The PDK used here is ASAP7 with modified .lib files: the timing, capacitance and power values were changed, while the .lef, .gds and wire RC files are unchanged. All results below are for the modified .lib, and differ from what the original PDK gives.

--- config.mk ---
export PLATFORM = asap7
export DESIGN_NAME = reg_file_param
export DESIGN_NICKNAME = d
export VERILOG_FILES = /design/src/rtl/reg_file_param.sv
export SDC_FILE = /design/constraint.sdc
export NUM_CORES = 1
export LEC_CHECK = 0
export BC_NLDM_LIB_FILES = /design/modified/asap7sc7p5t_AO_RVT_FF_nldm_211120.lib /design/modified/asap7sc7p5t_INVBUF_RVT_FF_nldm_220122.lib /design/modified/asap7sc7p5t_OA_RVT_FF_nldm_211120.lib /design/modified/asap7sc7p5t_SIMPLE_RVT_FF_nldm_211120.lib /design/modified/asap7sc7p5t_SEQ_RVT_FF_nldm_220123.lib
export BUFFER_PORTS_ARGS = -buffer_cell BUFx2_ASAP7_75t_R
export CAP_MARGIN = 20
export CORE_MARGIN = 1
export CORE_UTILIZATION = 55
export CORNER = BC
export DETAILED_ROUTE_END_ITERATION = 10
export GPL_TIMING_DRIVEN = 0
export PLACE_DENSITY = 0.76
export SLEW_MARGIN = 20
export SYNTH_ARGS = -nofsm -noshare
export SYNTH_HDL_FRONTEND = slang
export SYNTH_SLANG_ARGS = --single-unit
--- constraint.sdc ---
# times in ps, capacitances in fF
create_clock -name clk -period 390 [get_ports clk]
set_input_delay 58.5 -clock clk [delete_from_list [all_inputs] [get_ports clk]]
set_output_delay 58.5 -clock clk [all_outputs]
set_load 10 [all_outputs]
--- src/rtl/reg_file_param.sv ---
// reg_file_param: parametrised multi-read single-write register file with clear sequencer
module reg_file_param #(
  parameter int DATA_W   = 32,
  parameter int ADDR_W   = 5,
  parameter int N_RD     = 2,
  parameter int ZERO_REG = 1,
  parameter int BYPASS   = 1
) (
  input  logic                     clk,
  input  logic                     rst,
  input  logic [N_RD*ADDR_W-1:0]   rd_addr,
  output logic [N_RD*DATA_W-1:0]   rd_data,
  input  logic                     wr_en,
  input  logic [ADDR_W-1:0]        wr_addr,
  input  logic [DATA_W-1:0]        wr_data,
  input  logic                     clear_req,
  output logic                     busy,
  output logic                     wr_lost
);
  localparam int DEPTH = 2 ** ADDR_W;
  typedef enum logic {IDLE, CLEAR} state_t;
  state_t state, state_nx;
  logic [ADDR_W-1:0] clr_ptr;
  logic [DATA_W-1:0] mem [DEPTH];
  logic wr_ok;
  assign busy = state == CLEAR;
  assign wr_ok = wr_en && !busy && !(ZERO_REG != 0 && wr_addr == '0);
  always_comb begin
    state_nx = state;
    state_nx = (state == CLEAR) ? ((clr_ptr == ADDR_W'(DEPTH - 1)) ? IDLE : CLEAR)
                                : (clear_req ? CLEAR : IDLE);
  end
  always_ff @(posedge clk) begin
    if (rst) begin
      state   <= CLEAR;
      clr_ptr <= '0;
      wr_lost <= 1'b0;
    end else begin
      state   <= state_nx;
      clr_ptr <= busy ? clr_ptr + 1'b1 : '0;
      wr_lost <= wr_lost | (wr_en & busy);
    end
  end
  always_ff @(posedge clk) begin
    if (!rst && busy) mem[clr_ptr] <= '0;
    else if (!rst && wr_ok) mem[wr_addr] <= wr_data;
  end
  for (genvar k = 0; k < N_RD; k++) begin : g_rd
    logic [ADDR_W-1:0] ra;
    assign ra = rd_addr[k*ADDR_W +: ADDR_W];
    assign rd_data[k*DATA_W +: DATA_W] =
      (busy || (ZERO_REG != 0 && ra == '0)) ? '0 :
      (BYPASS != 0 && wr_en && wr_addr == ra) ? wr_data : mem[ra];
  end
endmodule
--- asap7_excerpts/config.mk ---
# Some lines of asap7/config.mk
# A value set with ?= is a default, which the design's own settings replace.
export DONT_USE_CELLS          = *x1p*_ASAP7* *xp*_ASAP7*
export DONT_USE_CELLS          += SDF* ICG*
export PLACE_DENSITY ?= 0.60
export MIN_ROUTING_LAYER       ?= M2
export MIN_CLK_ROUTING_LAYER   ?= M4
export MAX_ROUTING_LAYER       ?= M7
--- asap7_excerpts/tech.lef ---
# Some lines of asap7/lef/asap7_tech_1x_201209.lef
LAYER M2
  TYPE ROUTING ;
  DIRECTION HORIZONTAL ;
  WIDTH 0.018 ;
  PITCH 0.045 0.036 ;
END M2
LAYER M3
  TYPE ROUTING ;
  DIRECTION VERTICAL ;
  PITCH 0.036 ;
  WIDTH 0.018 ;
END M3
LAYER M4
  TYPE ROUTING ;
  DIRECTION HORIZONTAL ;
  PITCH 0.048 ;
  WIDTH 0.024 ;
END M4
LAYER M5
  TYPE ROUTING ;
  DIRECTION VERTICAL ;
  PITCH 0.048 ;
  WIDTH 0.024 ;
END M5
LAYER M6
  TYPE ROUTING ;
  DIRECTION HORIZONTAL ;
  PITCH 0.064 ;
  WIDTH 0.032 ;
END M6
LAYER M7
  TYPE ROUTING ;
  DIRECTION VERTICAL ;
  PITCH 0.064 ;
  WIDTH 0.032 ;
  TYPE ROUTING ;
  DIRECTION VERTICAL ;
END M7
# Some lines of asap7/lef/asap7sc7p5t_28_R_1x_220121a.lef
SITE asap7sc7p5t
  CLASS CORE ;
  SIZE 0.054 BY 0.270 ;
END asap7sc7p5t
--- asap7_excerpts/setRC.tcl ---
# Some lines of asap7/setRC.tcl
# Resistance in kohm and capacitance in fF, per um of wire. Final timing uses extracted values instead.
set_layer_rc -layer M2 -resistance 4.62311E-02 -capacitance 1.84542E-01
set_layer_rc -layer M3 -resistance 3.63251E-02 -capacitance 1.53955E-01
set_layer_rc -layer M4 -resistance 2.03083E-02 -capacitance 1.89434E-01
set_layer_rc -layer M5 -resistance 1.93005E-02 -capacitance 1.71593E-01
set_layer_rc -layer M6 -resistance 1.18619E-02 -capacitance 1.76146E-01
set_layer_rc -layer M7 -resistance 1.25311E-02 -capacitance 1.47030E-01
set_wire_rc -signal -resistance 3.23151E-02 -capacitance 1.73323E-01
set_wire_rc -clock -resistance 5.13971E-02 -capacitance 1.44549E-01
--- asap7_excerpts/modified/cells.lib ---
/* modified .lib (not the original values) */
/* Excerpt of the modified library that the flow read. It holds, for a selection of cell families,
   the type with the most total area after synthesis (run 1). Some cells of the worst setup path
   after layout (run 1) are included. Some of that path's arcs have their delay table, with only the
   index points near the path's slews and loads. Where several tables fit an arc's edges, the
   slowest sets its delay; tables that set no delay on this path are left out. The other tables are
   samples, cut to their first index points. Units and nominal conditions, the same in each file,
   are given once. Everything else is left out. */
/* /design/modified/asap7sc7p5t_AO_RVT_FF_nldm_211120.lib (modified) */
library (asap7sc7p5t_AO_RVT_FF_nldm_211120) {
  delay_model : table_lookup;
  capacitive_load_unit (1,ff);
  leakage_power_unit : "1pW";
  time_unit : "1ps";
  voltage_unit : "1V";
  input_threshold_pct_fall : 50;
  input_threshold_pct_rise : 50;
  nom_voltage : 0.77;
  output_threshold_pct_fall : 50;
  output_threshold_pct_rise : 50;
  slew_lower_threshold_pct_fall : 10;
  slew_lower_threshold_pct_rise : 10;
  slew_upper_threshold_pct_fall : 90;
  slew_upper_threshold_pct_rise : 90;
  lu_table_template (delay_template_7x7_x1) {
    variable_1 : input_net_transition;
    variable_2 : total_output_net_capacitance;
  }
  power_lut_template (power_template_7x7_x1) {
    variable_1 : input_transition_time;
    variable_2 : total_output_net_capacitance;
  }
  cell (AO21x1_ASAP7_75t_R) {
    area : 0.08748;
    leakage_power () {
      value : 83.6554;
    }
    pin (Y) {
      direction : output;
      function : "(A1 * A2) + (B)";
      max_capacitance : 46.08;
      timing () {
        related_pin : "B";
        timing_sense : positive_unate;
        timing_type : combinational;
        when : "(!A1 * A2)";
        cell_fall (delay_template_7x7_x1) {
          index_1 ("5, 10, 20");
          index_2 ("0.72, 1.44, 2.88");
          values ( \
            "24.5769, 28.157, 34.3765", \
            "26.4051, 29.9881, 36.1892", \
            "29.8305, 33.4489, 39.6875" \
          );
        }
      }
      internal_power () {
        related_pin : "B";
        when : "(!A1 * !A2)";
        rise_power (power_template_7x7_x1) {
          index_1 ("5, 10, 20");
          index_2 ("0.72, 1.44");
          values ( \
            "0.132037, 0.138248", \
            "0.125697, 0.130808", \
            "0.121985, 0.126618" \
          );
        }
      }
    }
    pin (A1) {
      direction : input;
      capacitance : 0.632408;
      rise_capacitance : 0.632408;
      fall_capacitance : 0.623829;
    }
    pin (A2) {
      direction : input;
      capacitance : 0.646856;
      rise_capacitance : 0.646856;
      fall_capacitance : 0.646681;
    }
    pin (B) {
      direction : input;
      capacitance : 0.647152;
      rise_capacitance : 0.639354;
      fall_capacitance : 0.647152;
    }
  }
  cell (AO221x1_ASAP7_75t_R) {
    area : 0.1458;
    pin (Y) {
      direction : output;
      function : "(A1 * A2) + (B1 * B2) + (C)";
      max_capacitance : 46.08;
      timing () {
        related_pin : "A2";
        timing_sense : positive_unate;
        timing_type : combinational;
        when : "(A1 * B1 * !B2 * !C)";
        cell_fall (delay_template_7x7_x1) {
          index_1 ("5, 10, 20");
          index_2 ("1.44, 2.88, 5.76");
          values ( \
            "38.7888, 45.7817, 57.9189", \
            "40.5246, 47.5119, 59.6527", \
            "43.4915, 50.4697, 62.6104" \
          );
        }
      }
    }
    pin (A1) {
      direction : input;
      capacitance : 0.534886;
      rise_capacitance : 0.527218;
      fall_capacitance : 0.534886;
    }
    pin (A2) {
      direction : input;
      capacitance : 0.500016;
      rise_capacitance : 0.497115;
      fall_capacitance : 0.500016;
    }
    pin (B1) {
      direction : input;
      capacitance : 0.581844;
      rise_capacitance : 0.581829;
      fall_capacitance : 0.581844;
    }
    pin (B2) {
      direction : input;
      capacitance : 0.548338;
      rise_capacitance : 0.548338;
      fall_capacitance : 0.543161;
    }
    pin (C) {
      direction : input;
      capacitance : 0.5451;
      rise_capacitance : 0.537222;
      fall_capacitance : 0.5451;
    }
  }
  cell (AO32x2_ASAP7_75t_R) {
    area : 0.13122;
    pin (Y) {
      direction : output;
      function : "(A1 * A2 * A3) + (B1 * B2)";
      max_capacitance : 92.16;
      timing () {
        related_pin : "A2";
        timing_sense : positive_unate;
        timing_type : combinational;
        when : "(A1 * A3 * B1 * !B2)";
        cell_rise (delay_template_7x7_x1) {
          index_1 ("40, 80, 160");
          index_2 ("1.44, 2.88, 5.76, 11.52");
          values ( \
            "44.6229, 49.5701, 57.7023, 71.6726", \
            "53.0299, 58.0872, 66.3075, 80.4174", \
            "63.59, 68.9366, 77.43, 91.6929" \
          );
        }
      }
    }
    pin (A1) {
      direction : input;
      capacitance : 0.57316;
      rise_capacitance : 0.56846;
      fall_capacitance : 0.57316;
    }
    pin (A2) {
      direction : input;
      capacitance : 0.478935;
      rise_capacitance : 0.478935;
      fall_capacitance : 0.475851;
    }
    pin (A3) {
      direction : input;
      capacitance : 0.527559;
      rise_capacitance : 0.527559;
      fall_capacitance : 0.523867;
    }
    pin (B1) {
      direction : input;
      capacitance : 0.497106;
      rise_capacitance : 0.497106;
      fall_capacitance : 0.496945;
    }
    pin (B2) {
      direction : input;
      capacitance : 0.452504;
      rise_capacitance : 0.452504;
      fall_capacitance : 0.447635;
    }
  }
  cell (AOI22x1_ASAP7_75t_R) {
    area : 0.1458;
    pin (Y) {
      direction : output;
      function : "(!A1 * !B1) + (!A1 * !B2) + (!A2 * !B1) + (!A2 * !B2)";
      max_capacitance : 46.08;
      timing () {
        related_pin : "A1";
        timing_sense : negative_unate;
        timing_type : combinational;
        when : "(A2 * !B1 * B2)";
        cell_rise (delay_template_7x7_x1) {
          index_1 ("20, 40, 80");
          index_2 ("1.44, 2.88");
          values ( \
            "25.3252, 31.4142", \
            "32.83, 40.7045", \
            "43.2812, 53.2779" \
          );
        }
      }
    }
    pin (A1) {
      direction : input;
      capacitance : 1.22289;
      rise_capacitance : 1.22289;
      fall_capacitance : 1.20556;
    }
    pin (A2) {
      direction : input;
      capacitance : 1.36166;
      rise_capacitance : 1.36166;
      fall_capacitance : 1.36122;
    }
    pin (B1) {
      direction : input;
      capacitance : 1.12525;
      rise_capacitance : 1.12451;
      fall_capacitance : 1.12525;
    }
    pin (B2) {
      direction : input;
      capacitance : 1.27353;
      rise_capacitance : 1.25863;
      fall_capacitance : 1.27353;
    }
  }
}
/* /design/modified/asap7sc7p5t_INVBUF_RVT_FF_nldm_220122.lib (modified) */
library (asap7sc7p5t_INVBUF_RVT_FF_nldm_211120) {
  lu_table_template (delay_template_7x7_x1) {
    variable_1 : input_net_transition;
    variable_2 : total_output_net_capacitance;
  }
  cell (BUFx2_ASAP7_75t_R) {
    area : 0.0729;
    leakage_power () {
      value : 104.374;
    }
    pin (Y) {
      direction : output;
      function : "A";
      max_capacitance : 92.16;
    }
    pin (A) {
      direction : input;
      capacitance : 0.519338;
      rise_capacitance : 0.519338;
      fall_capacitance : 0.519035;
    }
  }
  cell (BUFx4f_ASAP7_75t_R) {
    area : 0.11664;
    pin (Y) {
      direction : output;
      function : "A";
      max_capacitance : 184.32;
      timing () {
        related_pin : "A";
        timing_sense : positive_unate;
        timing_type : combinational;
        cell_fall (delay_template_7x7_x1) {
          index_1 ("5, 10, 20");
          index_2 ("5.76, 11.52, 23.04");
          values ( \
            "19.8082, 24.7907, 33.9783", \
            "22.0411, 27.0143, 36.2201", \
            "26.023, 31.016, 40.168" \
          );
        }
      }
    }
    pin (A) {
      direction : input;
      capacitance : 0.980955;
      rise_capacitance : 0.980955;
      fall_capacitance : 0.980451;
    }
  }
  cell (BUFx6f_ASAP7_75t_R) {
    area : 0.1458;
    pin (Y) {
      direction : output;
      function : "A";
      max_capacitance : 184.32;
      timing () {
        related_pin : "A";
        timing_sense : positive_unate;
        timing_type : combinational;
        cell_fall (delay_template_7x7_x1) {
          index_1 ("20, 40, 80");
          index_2 ("11.52, 23.04, 46.08");
          values ( \
            "27.4494, 33.8506, 46.0849", \
            "33.5623, 40.1016, 52.3787", \
            "42.218, 48.986, 61.3082" \
          );
        }
      }
    }
    pin (A) {
      direction : input;
      capacitance : 1.19984;
      rise_capacitance : 1.19984;
      fall_capacitance : 1.19666;
    }
  }
  cell (INVx1_ASAP7_75t_R) {
    area : 0.04374;
    leakage_power () {
      value : 32.29;
    }
    pin (Y) {
      direction : output;
      function : "!A";
      max_capacitance : 46.08;
      timing () {
        related_pin : "A";
        timing_sense : negative_unate;
        timing_type : combinational;
        cell_rise (delay_template_7x7_x1) {
          index_1 ("5, 10, 20");
          index_2 ("0.72, 1.44");
          values ( \
            "8.4943, 11.7241", \
            "10.9116, 14.4745", \
            "14.3325, 19.0651" \
          );
        }
      }
    }
    pin (A) {
      direction : input;
      capacitance : 0.478601;
      rise_capacitance : 0.478575;
      fall_capacitance : 0.478601;
    }
  }
}
/* /design/modified/asap7sc7p5t_OA_RVT_FF_nldm_211120.lib (modified) */
library (asap7sc7p5t_OA_RVT_FF_nldm_211120) {
  lu_table_template (delay_template_7x7_x1) {
    variable_1 : input_net_transition;
    variable_2 : total_output_net_capacitance;
  }
  cell (OA21x2_ASAP7_75t_R) {
    area : 0.10206;
    leakage_power () {
      value : 117.209;
    }
    pin (Y) {
      direction : output;
      function : "(A1 * B) + (A2 * B)";
      max_capacitance : 92.16;
      timing () {
        related_pin : "A1";
        timing_sense : positive_unate;
        timing_type : combinational;
        cell_rise (delay_template_7x7_x1) {
          index_1 ("5, 10");
          index_2 ("1.44, 2.88, 5.76");
          values ( \
            "18.9361, 22, 27.248", \
            "20.7055, 23.7701, 29.0141" \
          );
        }
      }
    }
    pin (A1) {
      direction : input;
      capacitance : 0.643091;
      rise_capacitance : 0.634525;
      fall_capacitance : 0.643091;
    }
    pin (A2) {
      direction : input;
      capacitance : 0.67443;
      rise_capacitance : 0.67443;
      fall_capacitance : 0.674358;
    }
    pin (B) {
      direction : input;
      capacitance : 0.661774;
      rise_capacitance : 0.661774;
      fall_capacitance : 0.654422;
    }
  }
}
/* /design/modified/asap7sc7p5t_SIMPLE_RVT_FF_nldm_211120.lib (modified) */
library (asap7sc7p5t_SIMPLE_RVT_FF_nldm_250407) {
  lu_table_template (delay_template_7x7) {
    variable_1 : input_net_transition;
    variable_2 : total_output_net_capacitance;
  }
  power_lut_template (power_template_7x7) {
    variable_1 : input_transition_time;
    variable_2 : total_output_net_capacitance;
  }
  cell (AND2x2_ASAP7_75t_R) {
    area : 0.08748;
    cell_leakage_power : 78.595;
    leakage_power () {
      value : 78.595;
    }
    pin (Y) {
      direction : output;
      function : "(A * B)";
      max_capacitance : 92.16;
      timing () {
        related_pin : "B";
        timing_sense : positive_unate;
        timing_type : combinational;
        cell_fall (delay_template_7x7) {
          index_1 ("20, 40");
          index_2 ("1.44, 2.88");
          values ( \
            "30.4068, 34.0163", \
            "38.199, 42.0367" \
          );
        }
      }
    }
    pin (A) {
      direction : input;
      capacitance : 0.390214;
      rise_capacitance : 0.390214;
      fall_capacitance : 0.382423;
    }
    pin (B) {
      direction : input;
      capacitance : 0.398138;
      rise_capacitance : 0.397536;
      fall_capacitance : 0.398138;
    }
  }
  cell (NAND2x1_ASAP7_75t_R) {
    area : 0.08748;
    cell_leakage_power : 64.9903;
    leakage_power () {
      value : 64.9903;
    }
    pin (Y) {
      direction : output;
      function : "(!A) + (!B)";
      max_capacitance : 46.08;
      timing () {
        related_pin : "A";
        timing_sense : negative_unate;
        timing_type : combinational;
        cell_rise (delay_template_7x7) {
          index_1 ("5, 10, 20");
          index_2 ("0.72, 1.44, 2.88");
          values ( \
            "12.0202, 15.1237, 21.1564", \
            "14.5607, 17.6827, 23.7565", \
            "19.0562, 22.7709, 29.0842" \
          );
        }
      }
      internal_power () {
        related_pin : "B";
        rise_power (power_template_7x7) {
          index_1 ("5, 10, 20");
          index_2 ("0.72, 1.44, 2.88");
          values ( \
            "0.274532, 0.300152, 0.323594", \
            "0.250389, 0.272617, 0.298472", \
            "0.241854, 0.255152, 0.272991" \
          );
        }
      }
    }
    pin (A) {
      direction : input;
      capacitance : 0.906343;
      rise_capacitance : 0.906343;
      fall_capacitance : 0.87806;
    }
    pin (B) {
      direction : input;
      capacitance : 0.907662;
      rise_capacitance : 0.90631;
      fall_capacitance : 0.907662;
    }
  }
  cell (NOR2x1_ASAP7_75t_R) {
    area : 0.08748;
    cell_leakage_power : 53.2126;
    leakage_power () {
      value : 53.2126;
    }
    pin (Y) {
      direction : output;
      function : "(!A * !B)";
      max_capacitance : 46.08;
      timing () {
        related_pin : "A";
        timing_sense : negative_unate;
        timing_type : combinational;
        cell_rise (delay_template_7x7) {
          index_1 ("5, 10, 20");
          index_2 ("0.72, 1.44");
          values ( \
            "8.64918, 11.0573", \
            "10.2028, 12.6877", \
            "12.2043, 15.167" \
          );
        }
      }
    }
    pin (A) {
      direction : input;
      capacitance : 0.893341;
      rise_capacitance : 0.863255;
      fall_capacitance : 0.893341;
    }
    pin (B) {
      direction : input;
      capacitance : 0.905436;
      rise_capacitance : 0.905436;
      fall_capacitance : 0.903829;
    }
  }
  cell (OR3x1_ASAP7_75t_R) {
    area : 0.08748;
    cell_leakage_power : 70.6225;
    leakage_power () {
      value : 70.6225;
    }
    pin (Y) {
      direction : output;
      function : "(A) + (B) + (C)";
      max_capacitance : 46.08;
      timing () {
        related_pin : "A";
        timing_sense : positive_unate;
        timing_type : combinational;
        cell_rise (delay_template_7x7) {
          index_1 ("5, 10, 20");
          index_2 ("0.72, 1.44, 2.88");
          values ( \
            "17.1751, 20.7537, 27.4612", \
            "19.5946, 23.1777, 29.8981", \
            "22.8994, 26.5341, 33.3465" \
          );
        }
      }
    }
    pin (A) {
      direction : input;
      capacitance : 0.45105;
      rise_capacitance : 0.45105;
      fall_capacitance : 0.450202;
    }
    pin (B) {
      direction : input;
      capacitance : 0.423099;
      rise_capacitance : 0.415007;
      fall_capacitance : 0.423099;
    }
    pin (C) {
      direction : input;
      capacitance : 0.445925;
      rise_capacitance : 0.436882;
      fall_capacitance : 0.445925;
    }
  }
  cell (XNOR2x2_ASAP7_75t_R) {
    area : 0.16038;
    cell_leakage_power : 117.317;
    leakage_power () {
      value : 117.317;
    }
    pin (Y) {
      direction : output;
      function : "(A * B) + (!A * !B)";
      max_capacitance : 92.16;
      timing () {
        related_pin : "A";
        timing_sense : non_unate;
        timing_type : combinational;
        cell_rise (delay_template_7x7) {
          index_1 ("5, 10");
          index_2 ("1.44, 2.88");
          values ( \
            "23.0162, 25.533", \
            "24.2987, 26.8215" \
          );
        }
      }
    }
    pin (A) {
      direction : input;
      capacitance : 0.746746;
      rise_capacitance : 0.742323;
      fall_capacitance : 0.746746;
    }
    pin (B) {
      direction : input;
      capacitance : 0.699895;
      rise_capacitance : 0.699895;
      fall_capacitance : 0.63357;
    }
  }
}
/* /design/modified/asap7sc7p5t_SEQ_RVT_FF_nldm_220123.lib (modified) */
library (asap7sc7p5t_SEQ_RVT_FF_nldm_220123) {
  lu_table_template (delay_template_7x7) {
    variable_1 : input_net_transition;
    variable_2 : total_output_net_capacitance;
  }
  power_lut_template (passive_power_template_7x1) {
    variable_1 : input_transition_time;
  }
  cell (DFFHQNx1_ASAP7_75t_R) {
    area : 0.2916;
    leakage_power () {
      value : 186.866;
    }
    pin (QN) {
      direction : output;
      function : "IQN";
      max_capacitance : 46.08;
      timing () {
        related_pin : "CLK";
        timing_sense : non_unate;
        timing_type : rising_edge;
        cell_rise (delay_template_7x7) {
          index_1 ("5, 10, 20");
          index_2 ("0.72, 1.44, 2.88");
          values ( \
            "33.4174, 36.7153, 42.1076", \
            "34.9745, 38.2331, 43.6315", \
            "37.5128, 40.8128, 46.204" \
          );
        }
      }
    }
    pin (CLK) {
      direction : input;
      capacitance : 0.54811;
      rise_capacitance : 0.543321;
      fall_capacitance : 0.54811;
      internal_power () {
        when : "(!D * !QN)";
        fall_power (passive_power_template_7x1) {
          index_1 ("5, 10, 20");
          values ( \
            "0.912422, 0.905057, 0.898503" \
          );
        }
      }
    }
    pin (D) {
      direction : input;
      capacitance : 0.652417;
      rise_capacitance : 0.652417;
      fall_capacitance : 0.650219;
    }
    ff (IQN,IQNN) {
      clocked_on : "CLK";
      next_state : "!D";
    }
  }
}
# results with the modified .lib
Use of the excerpt's cells after synthesis (run 1)
{"lib_cell": "DFFHQNx1", "n": 1031, "area_um2": 300.640}
{"lib_cell": "AO21x1", "n": 1200, "area_um2": 104.976}
{"lib_cell": "NAND2x1", "n": 748, "area_um2": 65.435}
{"lib_cell": "AND2x2", "n": 745, "area_um2": 65.173}
{"lib_cell": "NOR2x1", "n": 613, "area_um2": 53.625}
{"lib_cell": "OA21x2", "n": 452, "area_um2": 46.131}
{"lib_cell": "BUFx2", "n": 620, "area_um2": 45.198}
{"lib_cell": "OR3x1", "n": 174, "area_um2": 15.222}
{"lib_cell": "AOI22x1", "n": 102, "area_um2": 14.872}
{"lib_cell": "AO221x1", "n": 94, "area_um2": 13.705}
{"lib_cell": "INVx1", "n": 286, "area_um2": 12.510}
{"lib_cell": "BUFx4f", "n": 26, "area_um2": 3.033}
{"lib_cell": "BUFx6f", "n": 14, "area_um2": 2.041}
{"lib_cell": "XNOR2x2", "n": 4, "area_um2": 0.642}
{"lib_cell": "types not in the excerpt (28)", "n": 945, "area_um2": 120.839}
{"lib_cell": "total", "n": 7054, "area_um2": 864.040}

Slew, load and delay along the final worst setup path (run 1)
Extracted parasitics: loads include the wires, and delays are computed at the effective capacitance, not at the whole load.
{"block": "layout_path_start", "kind": "input to output", "port_arrival_ps": 58.5}
{"lib_cell": "BUFx4f", "pins": "A to Y", "edge_in_out": "fall to fall", "input_wire_delay_ps": 0.1, "input_slew_ps": 0.2, "fanout": 7, "load_cap_fF": 9.77, "arc_delay_ps": 19.0, "out_arrival_ps": 77.5}
{"lib_cell": "BUFx6f", "pins": "A to Y", "edge_in_out": "fall to fall", "input_wire_delay_ps": 3.4, "input_slew_ps": 25.3, "fanout": 10, "load_cap_fF": 19.00, "arc_delay_ps": 27.4, "out_arrival_ps": 108.3}
{"lib_cell": "BUFx6f", "pins": "A to Y", "edge_in_out": "fall to fall", "input_wire_delay_ps": 12.6, "input_slew_ps": 48.4, "fanout": 10, "load_cap_fF": 13.06, "arc_delay_ps": 35.2, "out_arrival_ps": 156.2}
{"lib_cell": "BUFx2", "pins": "A to Y", "edge_in_out": "fall to fall", "input_wire_delay_ps": 1.3, "input_slew_ps": 22.6, "fanout": 10, "load_cap_fF": 7.63, "arc_delay_ps": 34.7, "out_arrival_ps": 192.3}
{"lib_cell": "AND2x2", "pins": "B to Y", "edge_in_out": "fall to fall", "input_wire_delay_ps": 2.5, "input_slew_ps": 32.1, "fanout": 1, "load_cap_fF": 0.92, "arc_delay_ps": 33.7, "out_arrival_ps": 228.5}
{"lib_cell": "AO21x1", "pins": "B to Y", "edge_in_out": "fall to fall", "input_wire_delay_ps": 0.1, "input_slew_ps": 10.7, "fanout": 1, "load_cap_fF": 0.58, "arc_delay_ps": 25.9, "out_arrival_ps": 254.5}
{"lib_cell": "AO221x1", "pins": "A2 to Y", "edge_in_out": "fall to fall", "input_wire_delay_ps": 0.0, "input_slew_ps": 11.7, "fanout": 1, "load_cap_fF": 2.59, "arc_delay_ps": 46.3, "out_arrival_ps": 300.8}
{"lib_cell": "AOI22x1", "pins": "A1 to Y", "edge_in_out": "fall to rise", "input_wire_delay_ps": 0.7, "input_slew_ps": 30.9, "fanout": 1, "load_cap_fF": 2.47, "arc_delay_ps": 34.4, "out_arrival_ps": 335.9}
{"lib_cell": "AO32x2", "pins": "A2 to Y", "edge_in_out": "rise to rise", "input_wire_delay_ps": 0.7, "input_slew_ps": 54.8, "fanout": 1, "load_cap_fF": 4.86, "arc_delay_ps": 57.8, "out_arrival_ps": 394.4}
{"lib_cell": "BUFx6f", "pins": "A to Y", "edge_in_out": "rise to rise", "input_wire_delay_ps": 1.3, "input_slew_ps": 37.5, "fanout": 1, "load_cap_fF": 10.41, "arc_delay_ps": 29.1, "out_arrival_ps": 424.8}
{"block": "layout_path_end", "arrival_time_ps": 426.1, "required_time_ps": 331.5, "setup_slack_ps": -94.6}

# results with the modified .lib
==> metrics.cfg, run 1 <==
[setup_path]
crit_cells = 10
end_kind = output pin
critPathKind = primary input to output pin
crit_path_max_incr_delay_ps = 58
r2r_setup_slack_ps = -21
endpoint = rd_data[15]
worstSetupStartpoint = rd_addr[0]
cp_top_family = compound AO/OA/AOI/OAI gates
crit_chain = BUFx4f > BUFx6f > BUFx6f > BUFx2 > AND2x2 > AO21x1 > AO221x1 > AOI22x1 > AO32x2 > BUFx6f
reg2reg_from = busy$_SDFF_PP1_
cp-start-kind = primary input
worstPathRequired_ps = 332
critPathSlowestCell = AO32x2
r2r_end = mem[29][10]$_DFFE_PP_
critPathMaxFanout = 10
rr_worst_depth = 11
arrival_ps = 426
cpMostUsedCell = BUFx6f
worst-path-buf-inv = 5

[synthesis]
synth_async_sr_flop_share_pct = 0
ys_seq_area_share_pct = 34.79
synthTopCellsByArea = DFFHQNx1 (35%), AO21x1 (12%), NAND2x1 (7.6%)
synth_nets = 7105
yosysTopAreaCellShare_pct = 34.79
synth.avg_cell_area_um2 = 0.1225
syn_inst = 7054
ys_ff_latch = 1031
synth-warning-count = 1
yosysTopAreaCell = DFFHQNx1
netlist_area_um2 = 864.0
ys_types = 42
synth_ff_type = DFFHQNx1

[clock_tree]
cts_max_level = 2
numClockSinks = 1031
numCtsBuffers = 58
clock_latency_ps = 119
clk_path_buf_depth = 3
root_buffer = BUFx8
clkTransAtPathRegs_ps = 23
cts_tree = built

[floorplanning]
die_h_um = 41.64
dieWidth_um = 41.64
start_util_pct = 55.38
core_um2 = 1560
num_rows = 146
dieArea_um2 = 1733
ios = 117

[placement]
dpl.hpwl_mm = 25.85
place_congestion = 0.7165
dpl_worst_slack_ps = -159.4
io_buffers = 109

[global_routing]
gr-usage-m3_pct = 43.47
grt_pass1_wl_mm = 44.53
grt_busiest_layer = M2
grt_max_degree = 25
grt_pass1_vias = 61350
overflow = 0
grt_util_all_layers_pct = 22.17
grt_util_m4_pct = 11.89
m2_usage_pct = 44.91

[pwr]
power_frac_clock_pct = 27.1
p_sw_share_pct = 25.76
p_int_mw = 8.110
ir_worst_vdd_uv = 5830
p_comb_share_pct = 18.9
seq_power_share_pct = 54.0
leakage_nw = 739.9
p_switching_mw = 2.815
p_per_area_nw_per_um2 = 11520

[finish]
synthToLayoutAreaGrowth_pct = 9.733
drive_gt1_share_pct = 39.27
num-fill-cells = 8068
diodes = 0
fin_nets = 7464
final_cell_mix = AO21x1 (1200), DFFHQNx1 (1030), AND2x2 (735)
layout_commonest_cell = AO21x1

[timing]
drv_slew = 0
slew_headroom_pct = 67.52
period_needed_ps = 484.6
fin_hold_ws_ps = 6.760
setup_violations = 392
period_share_pct = 124.2
hold_viol = 0
clock_skew_ps = 12.62
rsz0062_at_grt = yes
fmax_mhz = 2064
tightest_slew_ps = 103.9
fin_ws_ps = -94.56

[routing]
vias = 75520
avgViaCountPerCell = 9.647
totalWireLength_mm = 33.94
drt_iter0_drc = 2175
drtPass1Iterations = 4
drcViolationCount = 0
wl_per_cell_um = 4.336
ant_nets = 0

[job]
cap_viol_max_count = 0

[status]
status = complete, but fails checks
violations = negative setup slack

[hold_path]
min_path_type = primary input to register

power groups by stage:
stage / sequential, mW / clock [mW] / combinational, mW
floorplan: 6.03 / 0 / 1.62
global placement: 6.09 / 0 / 1.91
detailed placement: 6.09 / 0 / 1.93
CTS: 5.89 / 2.91 / 1.98
global route: 5.90 / 3.03 / 2.08
finish: 5.90 / 2.96 / 2.06
through the flow:
step	setup TNS [ps]	utilization (%)	cells	total power, mW	cell area [um^2]
global placement	-48178	56.78	7529	7.994	886.0
finish	-6726	60.77	7828	10.93	948.1
floorplan	-210.7	-	7054	7.650	867.4
CTS	-4781	60.20	7785	10.79	939.3
global route	-5848	60.77	7828	11.01	948.1
detailed placement	-50590	56.78	7529	8.014	886.0
kinds of logic after synthesis:
kind of cell,synth area share (%)
xor gates and xnor gates,0.09281
DFF,34.79
AOI/OAI and AO/OA,33.04
buffers and inverters,8.251
and+or+nand+nor,23.82
synth_stat cells (4+ instances only):
master	number
AO221x1	94
BUFx2	620
AO32x1	97
AND4x1	10
AOI22x1	102
DFFHQNx1	1031
OAI21x1	34
BUFx6f	14
AOI221x1	123
OR3x1	174
NOR2x1	613
NAND2x1	748
OR4x1	11
OA211x2	362
AND3x1	21
BUFx3	62
OA22x2	28
AND2x2	745
OA21x2	452
XNOR2x2	4
BUFx4f	26
BUFx4	6
OR2x2	9
BUFx12f	9
INVx1	286
AO21x2	85
AO21x1	1200
NOR3x1	5
AOI21x1	4
AO22x1	65
layer usage:
layer,up-vias,wire length [um]
M5,110,2228
M4,1482,6887
M7,-,2
M1,25010,-
M6,4,140
M2,40120,9200
M3,8799,15480
tightest hold or removal path, cell delays in order:
cell,delay (ps)
BUFx2,18
AND2x2,31
AO21x2,29
state kept, by name, indices dropped and copies added, names as in the netlist:
name,flops
mem,1024
busy,1
clr_ptr,5
wr_lost,1
worst min-delay path by stage:
| stage | from | endpoint | slack, ps | depth (start not counted) |
|---|---|---|---|---|
| after global routing | wr_data[12] | mem[5][12]$_DFFE_PP_ | 0.9 | 3 |
| after CTS | wr_data[12] | mem[5][12]$_DFFE_PP_ | 1 | 3 |
| after global placement | mem[0][7]$_DFFE_PP_ | mem[0][7]$_DFFE_PP_ | 41 | 1 |
| after floorplan | mem[0][10]$_DFFE_PP_ | mem[0][10]$_DFFE_PP_ | 40 | 1 |
| final | wr_data[30] | mem[5][30]$_DFFE_PP_ | 7 | 3 |
| after detailed placement | mem[0][29]$_DFFE_PP_ | mem[0][29]$_DFFE_PP_ | 41 | 1 |
cell type report:
type	count	area, um^2	area share [%]
Buffer	735	73.69	7.772
Clock buffer	79	21.16	2.231
Clock inverter	30	4.053	0.4275
Inverter	286	12.83	1.353
Multi-Input combinational cell	5001	494.8	52.19
Sequential cell	1031	300.7	31.71
Tap cell	366	10.67	1.126
Timing Repair Buffer	300	30.25	3.191
what timing repair did:
action                                 4_1_cts  5_1_grt
hold buffers                                18        0
cloned                                       7        9
setup buffers                              124       37
setup endpoints to repair                  924      296
endpoints found under the hold margin       20        0
gates resized for setup                    596      146
pin swaps                                  280      106
Power figures use the tool's default switching activity.
==> inputs of run 2 (changes only) <==
--- a/config.mk
+++ b/config.mk
@@ -8,7 +8,7 @@
 export BC_NLDM_LIB_FILES = /design/modified/asap7sc7p5t_AO_RVT_FF_nldm_211120.lib /design/modified/asap7sc7p5t_INVBUF_RVT_FF_nldm_220122.lib /design/modified/asap7sc7p5t_OA_RVT_FF_nldm_211120.lib /design/modified/asap7sc7p5t_SIMPLE_RVT_FF_nldm_211120.lib /design/modified/asap7sc7p5t_SEQ_RVT_FF_nldm_220123.lib
 export BUFFER_PORTS_ARGS = -buffer_cell BUFx2_ASAP7_75t_R
 export CAP_MARGIN = 20
-export CORE_MARGIN = 1
+export CORE_MARGIN = 0.5
 export CORE_UTILIZATION = 55
 export CORNER = BC
 export DETAILED_ROUTE_END_ITERATION = 10
# results with the modified .lib
==> metrics.cfg, run 2 (synthesis results as in run 1) <==
[routing]
dr_wl_m3_mm = 15.56  ; +0.50%
routed-wl-m4_mm = 6.972  ; +1.2%
drcViolationCount = 0  ; unchanged
avgViaCountPerCell = 9.693  ; +0.47%
wl_per_cell_um = 4.378  ; +0.99%
totalWireLength_mm = 34.56  ; +1.8%
wl_m2_mm = 9.164  ; -0.39%
vias = 76510  ; +1.3%
drtPass1Iterations = 8  ; +4
drt_iter0_drc = 2258  ; +3.8%
ant_nets = 0  ; unchanged

[clock_tree]
cts_max_level = 2  ; unchanged
numClockSinks = 1031  ; unchanged
clkTransAtPathRegs_ps = 19  ; -4 ps
root_buffer = BUFx8
clk_path_buf_depth = 3  ; unchanged
clock_latency_ps = 119  ; about the same
cts_tree = built
numCtsBuffers = 59  ; +1.7%

[timing]
period_needed_ps = 481.5  ; -3.100 ps
setup_violations = 668  ; +70%
clock_skew_ps = 13.45  ; +0.8265 ps
tightest_slew_ps = 100.6  ; -3.371 ps
fmax_mhz = 2077  ; +0.64%
fin_hold_ws_ps = 7.855  ; +1.094 ps
rsz0062_at_grt = yes
period_share_pct = 123.5  ; -0.79 points
fin_ws_ps = -91.46  ; +3.100 ps
hold_viol = 0  ; unchanged
slew_headroom_pct = 68.57  ; +1.1 points
drv_slew = 0  ; unchanged

[placement]
place_congestion = 0.7266  ; +1.4%
dp.cells = 7529  ; unchanged
dpl.hpwl_mm = 25.82  ; -0.11%
io_buffers = 109  ; unchanged

[setup_path]
arrival_ps = 423  ; -3 ps
end_kind = output pin
worstPathRequired_ps = 332  ; about the same
critPathSlowestCell = AO32x2
critPathKind = primary input to output pin
cp_top_family = compound AO/OA/AOI/OAI gates
worstSetupStartpoint = rd_addr[0]
crit_chain = BUFx4f > BUFx6f > BUFx2 > AND2x2 > AO21x1 > AO22x1 > AO221x1 > AOI22x1 > AO32x2 > BUFx6f
cpMostUsedCell = BUFx6f
worst-path-buf-inv = 4  ; -1
cp-start-kind = primary input
crit_path_max_incr_delay_ps = 58  ; about the same
reg2reg_from = busy$_SDFF_PP1_
critPathMaxFanout = 10  ; unchanged

[pwr]
leakage_nw = 780.4  ; +5.5%
p_per_area_nw_per_um2 = 11340  ; -1.6%
ir_worst_vdd_uv = 5262  ; -9.8%
p_total_mw = 10.98  ; +0.53%

[finish]
regMostFlops = mem
drive_gt1_share_pct = 40.41  ; +1.1 points
reg.largest.list = mem (1024), clr_ptr (5)
largest_reg_flops = 1024  ; unchanged
layout_commonest_cell = AO21x1
fin_nets = 7530  ; +0.88%
stdcell_count = 7894  ; +0.84%
synthToLayoutAreaGrowth_pct = 12.09
final_cell_mix = AO21x1 (1199), DFFHQNx1 (1030), AND2x2 (735)
num-fill-cells = 7898  ; -2.1%
diodes = 0  ; unchanged

[floorplanning]
dieWidth_um = 40.64  ; -2.4%
num_rows = 146  ; unchanged
die_h_um = 40.64  ; -2.4%
ios = 117  ; unchanged
dieArea_um2 = 1651  ; -4.7%
core_um2 = 1560  ; unchanged
start_util_pct = 55.38  ; unchanged

[global_routing]
grt_util_all_layers_pct = 23.54  ; +1.4 points
overflow = 0  ; unchanged
grt_pass1_wl_mm = 44.54  ; about the same
grt_max_degree = 23  ; -8.0%
grt_pass1_vias = 61890  ; +0.87%

[status]
violations = negative setup slack
status = complete, but fails checks

[job]
cap_viol_max_count = 0  ; unchanged

[hold_path]
min_path_type = primary input to register
min_from = wr_data[11]

run 2: changes by cell type in the layout (fill, tap and decap cells not counted), moves of 16 or more:
| cell | delta |
|---|---|
| BUFx4f | +21 |
| NAND2x1 | -29 |
| BUFx12f | +57 |
| BUFx6f | +23 |
| BUFx3 | +16 |
| NAND2x2 | +29 |
| BUFx2 | -47 |
run 2: layer usage:
metal  part of all wire [%]  GRT usage (%)  vias up
M1                        -              -    25140
M2                       27          46.60    40390
M3                       45          45.58     9029
M4                       20          13.14     1772
M5                      7.4          10.23      161
M6                     0.65         0.5722       20
M7                     0.29         0.3738        -
run 2: layout make-up:
cell class | count | area [um^2] | area share, %
multi-input combinational | 5001 | 497.5 | 51.37
sequential | 1031 | 300.7 | 31.04
buffer | 736 | 80.67 | 8.330
timing repair buffer | 364 | 41.22 | 4.256
clock buffer | 86 | 22.13 | 2.285
inverter | 286 | 12.86 | 1.328
tap | 366 | 10.67 | 1.102
clock inverter | 24 | 2.770 | 0.2860
run 2: power by group:
part / internal (mW) / leakage (nW) / switching (mW)
clock network: 1.40 / 28.0 / 1.57
registers: 5.60 / 168 / 0.306
logic: 1.17 / 585 / 0.938
total: 8.17 / 780 / 2.81
run 2: metrics by stage:
step | utilization [%] | setup slack, ps | TNS, ps | instance area, um^2
floorplan | - | -7.720 | -210.7 | 867.4
CTS | 60.45 | -83.72 | -4698 | 943.2
global placement | 56.78 | -164.8 | -48743 | 886.0
global route | 62.07 | -91.15 | -11468 | 968.5
detailed placement | 56.78 | -167.6 | -49942 | 886.0
finish | 62.07 | -91.46 | -10388 | 968.5
run 2: timing repair:
action                                 CTS  global route
cloned                                  19            35
setup endpoints to repair              866           543
endpoints found under the hold margin   19             0
resized for setup                      689           379
pin swaps                              254           163
setup buffers                          106            83
hold buffers                            17             0
run 2: worst paths after layout:
path,to,slack [ps],depth (start not counted)
setup / recovery,rd_data[1],-91,10
hold / removal,mem[5][11]$_DFFE_PP_,8,3
hold reg to reg,mem[0][14]$_DFFE_PP_,42,1
setup reg to reg,mem[18][4]$_DFFE_PP_,-28,12
run 2: worst reg2reg max path: stages (launching register included):
cell	delay [ps]
DFFHQNx2	45
BUFx3	22
BUFx6f	18
AND2x4	28
BUFx6f	20
AND4x2	28
AO21x2	44
BUFx6f	25
OR4x2	62
BUFx6f	37
BUFx12f	34
NAND2x1	20
OA21x2	22
